--- src/rtl/ram_skew_feeder.sv ---
// Row-ROM consumer: fetches num_rows rows, splits each into byte lanes and skews lane k by k cycles.
// Optional FEEDER_CYCLE_CNT_EN adds a saturating busy-cycle counter output (cycle_cnt).
module ram_skew_feeder #(
    parameter int unsigned LANES      = 3,
    parameter int unsigned LANE_WIDTH = 8,
    parameter int unsigned ADDR_WIDTH = 4
) (
    input  logic                          clk,
    input  logic                          rst_n,
    input  logic                          start,
    input  logic [ADDR_WIDTH-1:0]         base_addr,
    input  logic [ADDR_WIDTH:0]           num_rows,
    output logic [ADDR_WIDTH-1:0]         ram_addr,
    input  logic [LANES*LANE_WIDTH-1:0]   ram_data,
    output logic [LANES*LANE_WIDTH-1:0]   lane_data,
    output logic [LANES-1:0]              lane_valid,
    output logic                          busy,
    output logic                          done
`ifdef FEEDER_CYCLE_CNT_EN
    ,
    output logic [15:0]                   cycle_cnt
`endif
);

    localparam int unsigned CntW   = ADDR_WIDTH + 1;
    localparam int unsigned DrainW = $clog2(LANES + 2);
    localparam logic [CntW-1:0]   MaxRows   = {1'b1, {ADDR_WIDTH{1'b0}}};
    localparam logic [CntW-1:0]   OneRow    = CntW'(1);
    localparam logic [DrainW-1:0] DrainLast = DrainW'(LANES);

    typedef enum logic [1:0] {StIdle, StFetch, StDrain, StDone} state_e;

    state_e                state_q;
    logic [CntW-1:0]       rows_left_q;
    logic [DrainW-1:0]     drain_q;
    logic [ADDR_WIDTH-1:0] addr_q;
    logic                  busy_q;
    logic                  done_q;
    logic                  rd_valid_q;

    always_ff @(posedge clk) begin
        if (!rst_n) begin
            state_q     <= StIdle;
            rows_left_q <= '0;
            drain_q     <= '0;
            addr_q      <= '0;
            busy_q      <= 1'b0;
            done_q      <= 1'b0;
            rd_valid_q  <= 1'b0;
        end else begin
            done_q     <= 1'b0;
            // ROM data for an address issued this cycle arrives next cycle
            rd_valid_q <= (state_q == StFetch);
            case (state_q)
                StIdle: begin
                    if (start) begin
                        if (num_rows == '0) begin
                            state_q <= StDone;
                            done_q  <= 1'b1;
                        end else begin
                            state_q     <= StFetch;
                            busy_q      <= 1'b1;
                            addr_q      <= base_addr;
                            rows_left_q <= (num_rows > MaxRows) ? MaxRows : num_rows;
                        end
                    end
                end
                StFetch: begin
                    if (rows_left_q == OneRow) begin
                        state_q <= StDrain;
                        drain_q <= '0;
                    end else begin
                        rows_left_q <= rows_left_q - 1'b1;
                        addr_q      <= addr_q + 1'b1;
                    end
                end
                StDrain: begin
                    if (drain_q == DrainLast) begin
                        state_q <= StDone;
                        busy_q  <= 1'b0;
                        done_q  <= 1'b1;
                    end else begin
                        drain_q <= drain_q + 1'b1;
                    end
                end
                StDone:  state_q <= StIdle;
                default: state_q <= StIdle;
            endcase
        end
    end

    assign ram_addr = addr_q;
    assign busy     = busy_q;
    assign done     = done_q;

    // Lane k: one capture stage plus k skew stages, packed as a shift register.
    for (genvar k = 0; k < LANES; k++) begin : g_lane
        localparam int unsigned Depth = k + 1;
        logic [Depth-1:0]            v_q;
        logic [Depth*LANE_WIDTH-1:0] d_q;

        always_ff @(posedge clk) begin
            if (!rst_n) begin
                v_q <= '0;
                d_q <= '0;
            end else begin
                v_q <= (v_q << 1) | Depth'(rd_valid_q);
                d_q <= (d_q << LANE_WIDTH)
                     | (Depth*LANE_WIDTH)'(ram_data[k*LANE_WIDTH +: LANE_WIDTH]);
            end
        end

        assign lane_valid[k] = v_q[k];
        assign lane_data[k*LANE_WIDTH +: LANE_WIDTH] =
            v_q[k] ? d_q[k*LANE_WIDTH +: LANE_WIDTH] : '0;
    end

`ifdef FEEDER_CYCLE_CNT_EN
    logic [15:0] cycle_cnt_q;

    always_ff @(posedge clk) begin
        if (!rst_n) begin
            cycle_cnt_q <= '0;
        end else if (state_q == StIdle && start) begin
            cycle_cnt_q <= '0;
        end else if (busy_q && cycle_cnt_q != 16'hFFFF) begin
            cycle_cnt_q <= cycle_cnt_q + 16'd1;
        end
    end

    assign cycle_cnt = cycle_cnt_q;
`endif

endmodule

--- config.mk ---
export PLATFORM = ihp-sg13g2
export DESIGN_NAME = ram_skew_feeder
export DESIGN_NICKNAME = d
export VERILOG_FILES = /design/src/rtl/ram_skew_feeder.sv
export SDC_FILE = /design/constraint.sdc
export NUM_CORES = 1
export LEC_CHECK = 0
export ABC_AREA = 1
export BUFFER_PORTS_ARGS = -buffer_cell sg13g2_buf_2
export CAP_MARGIN = 10
export CORE_MARGIN = 22
export CORE_UTILIZATION = 45
export CTS_BUF_LIST = sg13g2_buf_2 sg13g2_buf_4 sg13g2_buf_8
export CTS_CLUSTER_DIAMETER = 80
export CTS_CLUSTER_SIZE = 6
export DETAILED_ROUTE_END_ITERATION = 12
export GPL_TIMING_DRIVEN = 0
export PLACE_DENSITY = 0.8
export SLEW_MARGIN = 20
export SYNTH_ARGS = -nofsm -noshare
export SYNTH_HDL_FRONTEND = slang
export SYNTH_SLANG_ARGS = --single-unit
--- constraint.sdc ---
create_clock -name clk -period 1.15 [get_ports clk]
set_clock_uncertainty 0.05 [all_clocks]
set_input_delay 0.23 -clock clk [delete_from_list [all_inputs] [get_ports clk]]
set_output_delay 0.23 -clock clk [all_outputs]
set_load 0.005 [all_outputs]
==> results of run 1 <==
-- worst paths after layout --
| check | startpoint | end | slack, ns | cells past startpoint |
|---|---|---|---|---|
| max | rows_left_q[3] | ram_addr[3] | 0.08 | 9 |
| min | start | done | 0.08 | 3 |
| max reg2reg | rows_left_q[3] | ram_addr[3] | 0.08 | 9 |
| min reg2reg | g_lane[1].d_q[0] | g_lane[1].d_q[8] | 0.20 | 2 |
-- cells in the final DEF (no fill, tap or decap), drive strengths merged --
cell type and instances:
a21o 1, a21oi 16, a22oi 5, and2 1, buf 113, dfrbpq 68, dlygate4sd3 24, inv 99
nand2 111, nand2b 6, nand3 3, nand3b 1, nand4 1, nor2 18, nor2b 2, nor3 3
o21ai 6, tiehi 68, xnor2 2
-- report_power, final --
part / internal, mW / switching (mW)
sequential: 3.54 / 0.129
combinational: 0.499 / 0.593
clock: 1.08 / 0.652
total: 5.11 / 1.37
-- kinds of logic (layout without fill, tap and decap cells) --
kind of cell	Yosys count	in the layout	share of synthesized area (%)
buffers and inverters	98	236	10.6
and+or+nand+nor	146	146	21.0
AOI/OAI and AO/OA	28	28	5.20
DFF	68	68	62.5
xor gates and xnor gates	2	2	0.544
other	1	68	0.136
-- state kept, by name (all words and copies together), names as in the netlist --
name         count
done             1
busy             1
drain_q          3
g_lane.d_q      48
rows_left_q      5
rd_valid_q       1
state_q          2
ram_addr         4
g_lane.v_q       3
-- area by class of cell --
class	count	area [um^2]
fillers	571	3970
multi-input cells	176	1440
tie cells	68	494
flip-flops and latches	68	3340
inverters	87	486
plain buffers	9	68.9
clock inverters	12	65.3
clock buffers	17	392
repair buffers	111	1220
-- worst reg2reg max path: stages, from the launching register on --
cell,delay (ns)
dfrbpq_1,0.20
nor2_2,0.10
nand4_1,0.17
nand2_2,0.08
buf_8,0.09
inv_4,0.03
buf_4,0.09
nand2_2,0.04
nand2_2,0.05
nor2_2,0.05
-- per-layer routing --
layer | up-vias | GRT usage (%) | wire length, um
Metal2 | 989 | 15.8 | 5570
Metal5 | - | 0 | 0
Metal1 | 1385 | - | -
Metal4 | 0 | 0.0783 | 188
Metal3 | 46 | 8.41 | 3770
-- stage by stage --
| step | worst slack, ns | util, % | hold WS (ns) |
|---|---|---|---|
| finish | 0.0755 | 65.4 | 0.0807 |
| global route | 0.00988 | 65.4 | 0.0688 |
| CTS | 0.0140 | 64.5 | 0.000305 |
| detailed placement | -0.299 | 56.8 | 0.194 |
| global placement | -0.00891 | 56.0 | 0.193 |
| floorplan | 0.211 | - | 0.191 |
-- repair_timing --
action	4_1_cts	5_1_grt
endpoints found under the setup margin	30	24
hold endpoints to repair	22	2
gates resized for setup	14	12
setup buffers	4	5
pin swaps	1	4
hold buffers	22	2
==> key figures, run 1 <==
Status
  • Status: complete, but fails checks
  • Failing checks: fanout limit

Clock network
  • Htree depth: 4
  • Clock root buffer: buf_4
  • Worst skew pair latency: around 0.33 ns
  • CTS sink cnt: 68
  • TritonCTS clock tree: built
  • Clk slew on worst S/H paths: roughly 0.030 ns
  • Total CTS buffers: 17
  • Clock Path Buffers: 2

Logic synthesis
  • Top-count cell post-synth: nand2_1
  • Synthesized area per cell: 15.5 um^2
  • Yosys warning count: 1
  • Synth top area cells: dfrbpq_1 (62%), nand2_1 (15%), inv_1 (8.6%), a21oi_1 (2.4%), nor2_1 (1.9%)
  • Commonest cells post-synth: nand2_1 (108), inv_1 (84), dfrbpq_1 (68)
  • Area share of the leading cell type in the synthesized netlist: a little over three fifths
  • Dominant cell type by area after synthesis: dfrbpq_1
  • Synth Instances: about 340
  • Predominant post-synthesis flop cell: dfrbpq_1
  • Cell Area, Synth: between 5000 and 6000 um^2
  • Post-synthesis sequential area ratio: between 60% and 70%
  • Count of cell types in the netlist: 24
  • Flops & latches, synth: between 60 and 70

Flow run
  • Max-cap violations: 0

Timing
  • Max-slew violation count: 0
  • RSZ-0062 raised after global routing: no
  • Tcrit/Tclk final: between 90% and 100%
  • Fin crit period: between 1 and 1.5 ns
  • Final setup violation count: 0
  • Max-fanout violation count: 1
  • Final TNS setup: 0 ns
  • Final Hold Vio Count: 0
  • Worst Max-Slew Pin Slew: 0.188 ns
  • Slew HR: between 90% and 100%
  • Max Clk Rate: between 900 and 1000 MHz

Route
  • Drt drc: 0
  • Post-route ant nets: 0
  • Drt wl/cell: ~17 um
  • Via count: 2420
  • DR pass1 iterations: 4
  • Via density: about 4.4
  • Final wirelength: ~9500 um
  • DRT iter0 DRCs: between 100 and 150

Floorplan
  • # IOs: 69
  • Die Footprint: between 20000 and 25000 um^2
  • Die Span X: around 150 um
  • Core area: 11500 um^2
  • # Taps: 0
  • Row count: 28
  • Die Y: around 150 um
  • Initial Util: a little under half

Final layout
  • Fin cells: about 550
  • N_diodes: 0
  • Synth-to-layout area growth: 40.8%
  • Final nets: about 570
  • Layout cell share with drive strength beyond 1: about a fifth
  • Fin area: 7510 um^2

Pwr
  • Total chip power: ~6.5 mW
  • Lkg Pwr: 298 nW
  • Maximum VDD drop: about 8600 uV
  • PD cells: between 800 and 900 nW/um^2

GRT
  • Global route overflow: 0
  • Total track usage: 5.85%
  • First-pass GRT wire length: ~15000 um
  • Vias in the first global route: between 2000 and 2500
  • Antenna violations before repair: 0
  • Largest net degree at the start of global routing: 17

Worst setup path
  • WP data arrival: roughly 1.2 ns
  • CP Data Required Time: between 1 and 1.5 ns
  • CP Max Fanout: 8
  • Type of origin of the critical path: register
  • CP delay by family, top: simple AND/OR/NAND/NOR gates
  • CP Buf/Inv Count: 3
  • Most numerous cell on the critical path: nand2_2
  • Setup crit end kind: register
  • CP peak stage delay: 0.20 ns
  • Crit-path cells: nor2_2 > nand4_1 > nand2_2 > buf_8 > inv_4 > buf_4 > nand2_2 > nand2_2 > nor2_2
  • Crit path kind: register to register
  • Worst path slowest cell: dfrbpq_1

Placed design
  • DP HPWL: roughly 7000 um
  • Post-DP Area: between 6000 and 7000 um^2
  • Number of buffers added on ports: 67
  • Placed insts: 490
  • Gpl congestion: around 0.54

Min path
  • Hold crit path type: input pin to register
(Power assumes the default switching activity.)
==> inputs of run 2 (changes only) <==
--- a/config.mk
+++ b/config.mk
@@ -6,7 +6,7 @@
 export NUM_CORES = 1
 export LEC_CHECK = 0
 export ABC_AREA = 1
-export BUFFER_PORTS_ARGS = -buffer_cell sg13g2_buf_2
+export BUFFER_PORTS_ARGS = -buffer_cell sg13g2_buf_1
 export CAP_MARGIN = 10
 export CORE_MARGIN = 22
 export CORE_UTILIZATION = 45
==> run 2 against run 1 <==
Compared with the run above:
- the run still ends with fanout limit unresolved
- global-route usage hardly changed
- first-iteration DRC count is 3.3% higher
- non-clock buffer count is 3 lower
- critical path depth stayed put
- largest power group unchanged
- maximum frequency is 0.84% lower
- register-to-register slack hardly changed
- sequential share of layout area is 0.88 points higher
- sequential power hardly changed
- worst hold slack worse by 0.015 ns
==> key figures, run 2 (synthesis results as in run 1) <==
Timing
  • Tcrit/Tclk final: 94.2% (+0.79 points)
  • Worst Max-Slew Pin Slew: 0.191 ns (+0.00256 ns)
  • Hold slack: 0.0659 ns (-0.0148 ns)
  • Max-slew violation count: 0 (unchanged)
  • Final TNS setup: 0 ns (unchanged)
  • Final setup margin: 0.0664 ns (-0.00906 ns)
  • Fin crit period: 1.08 ns (+0.00906 ns)
  • Final Hold Vio Count: 0 (unchanged)
  • Slew HR: 92.4% (-0.10 points)
  • Max-fanout violation count: 1 (unchanged)
  • Final setup violation count: 0 (unchanged)
  • Max Clk Rate: 923 MHz (-0.84%)

Pwr
  • PD cells: 876 nW/um^2 (+1.4%)
  • Total chip power: 6.45 mW (-0.53%)
  • Maximum VDD drop: 8580 uV (-0.74%)
  • Lkg Pwr: 298 nW (-0.30%)

Min path
  • Hold crit path type: input pin to register

Final layout
  • Largest register by flop count: g_lane.d_q
  • Final nets: 571 (-0.52%)
  • Commonest non-fill, non-tap cell in the layout: nand2_1
  • N_diodes: 0 (unchanged)
  • Commonest non-fill, non-tap cells in the layout: nand2_1 (107), inv_1 (96), buf_1 (84), tiehi (68), dfrbpq_1 (62)
  • Fin cells: 545 (-0.55%)
  • Layout cell share with drive strength beyond 1: 8.81% (-12 points)
  • Max reg flops: 48 (unchanged)
  • Synth-to-layout area growth: 38.1%

Worst setup path
  • Setup crit end kind: register
  • Crit path kind: register to register
  • CP Max Fanout: 8 (unchanged)
  • WP data arrival: 1.23 ns (about the same)
  • CP peak stage delay: 0.20 ns (about the same)
  • Worst path slowest cell: dfrbpq_2
  • CP Data Required Time: 1.30 ns (about the same)
  • Crit-path cells: inv_2 > a21oi_1 > nor2b_2 > nand2_2 > buf_8 > inv_4 > buf_4 > nor2_1 > nor3_1
  • Type of origin of the critical path: register

Route
  • WL Metal3: 3630 um (-3.6%)
  • Via count: 2384 (-1.5%)
  • Metal4 routed WL: 179 um (-4.8%)
  • Drt drc: 0 (unchanged)
  • Metal2 WL: 5680 um (+2.0%)
  • Post-route ant nets: 0 (unchanged)
  • Final wirelength: 9490 um (-0.33%)
  • DRT iter0 DRCs: 126 (+3.3%)
  • Drt wl/cell: 17.4 um (+0.22%)
  • DR pass1 iterations: 4 (unchanged)
  • Via density: 4.37 (-0.95%)

Clock network
  • CTS sink cnt: 68 (unchanged)
  • Worst skew pair latency: 0.33 ns (about the same)
  • TritonCTS clock tree: built
  • Htree depth: 4 (unchanged)
  • Clock Path Buffers: 2 (unchanged)
  • Clk slew on worst S/H paths: 0.03 ns (about the same)
  • Total CTS buffers: 17 (unchanged)
  • Clock root buffer: buf_4

Floorplan
  • Initial Util: 46.4% (unchanged)
  • Die Footprint: 23400 um^2 (unchanged)
  • Row count: 28 (unchanged)
  • Die Y: 153 um (unchanged)
  • # Taps: 0 (unchanged)
  • Die Span X: 153 um (unchanged)
  • # IOs: 69 (unchanged)
  • Core area: 11500 um^2 (unchanged)

GRT
  • Global route overflow: 0 (unchanged)
  • Antenna violations before repair: 0 (unchanged)
  • Vias in the first global route: 2391 (-3.0%)
  • Total track usage: 5.87% (+0.017 points)
  • Largest net degree at the start of global routing: 17 (unchanged)
  • First-pass GRT wire length: 15300 um (+0.62%)

Placed design
  • DP HPWL: 7000 um (+0.21%)
  • Pre-CTS setup slack: -0.308 ns (-0.00836 ns)
  • Number of buffers added on ports: 67 (unchanged)
  • Gpl congestion: 0.540 (about the same)
  • Placed insts: 490 (unchanged)

Status
  • Failing checks: fanout limit
  • Status: complete, but fails checks

Flow run
  • Max-cap violations: 0 (unchanged)
## run 2: changes by cell type in the layout (fill, tap and decap cells not counted)
cell	change
nor2_2	-1
buf_2	-66
nand2_1	-1
inv_4	-1
nand2_2	+1
buf_1	+63
inv_2	+1
nor2_1	+1
## run 2: final timing paths
| path | end | slack [ns] | cells after the start | start |
|---|---|---|---|---|
| setup reg to reg | ram_addr[2] | 0.07 | 9 | state_q[0] |
| setup / recovery | ram_addr[2] | 0.07 | 9 | state_q[0] |
| hold / removal | done | 0.07 | 3 | start |
| hold reg to reg | g_lane[2].d_q[23] | 0.20 | 2 | g_lane[2].d_q[15] |
## run 2: routing by layer
layer   part of all wire (%)  GRT usage, %
Metal4                   1.9             0
Metal5                     0             0
Metal3                    38          8.08
Metal2                    60          16.4
## run 2: what timing repair did
item                                   CTS  global route
setup endpoints to repair               30            25
hold buffers                            23             1
endpoints found under the hold margin   23             1
resized for setup                       14            12
pin swaps                                1             1
setup buffers                            1             3
## run 2: area by class of cell
type	instances	area [um^2]
Fill cell	602	4120
Sequential cell	68	3340
Multi-Input combinational cell	176	1440
Timing Repair Buffer	108	1080
Tie cell	68	494
Inverter	87	483
Clock buffer	17	392
Buffer	9	68.9
Clock inverter	12	65.3
## run 2: critical path, delay by kind of cell, from the launching register on
kind                   cells  cell delay, ns
and+or+nand+nor            4            0.33
buffers and inverters      4            0.29
DFF                        1            0.20
AOI/OAI and AO/OA          1            0.09
## run 2: power breakdown
group	switching, mW	total (mW)	internal [mW]
combinational	0.588	1.04	0.453
sequential	0.127	3.66	3.53
clock	0.669	1.75	1.08
## run 2: metrics by stage
step / cell area, um^2 / util (%)
2_1_floorplan: 5820 / -
3_3_place_gp: 6310 / 54.9
3_5_place_dp: 6400 / 55.7
4_1_cts: 7280 / 63.4
5_1_grt: 7360 / 64.1
6_report: 7360 / 64.1
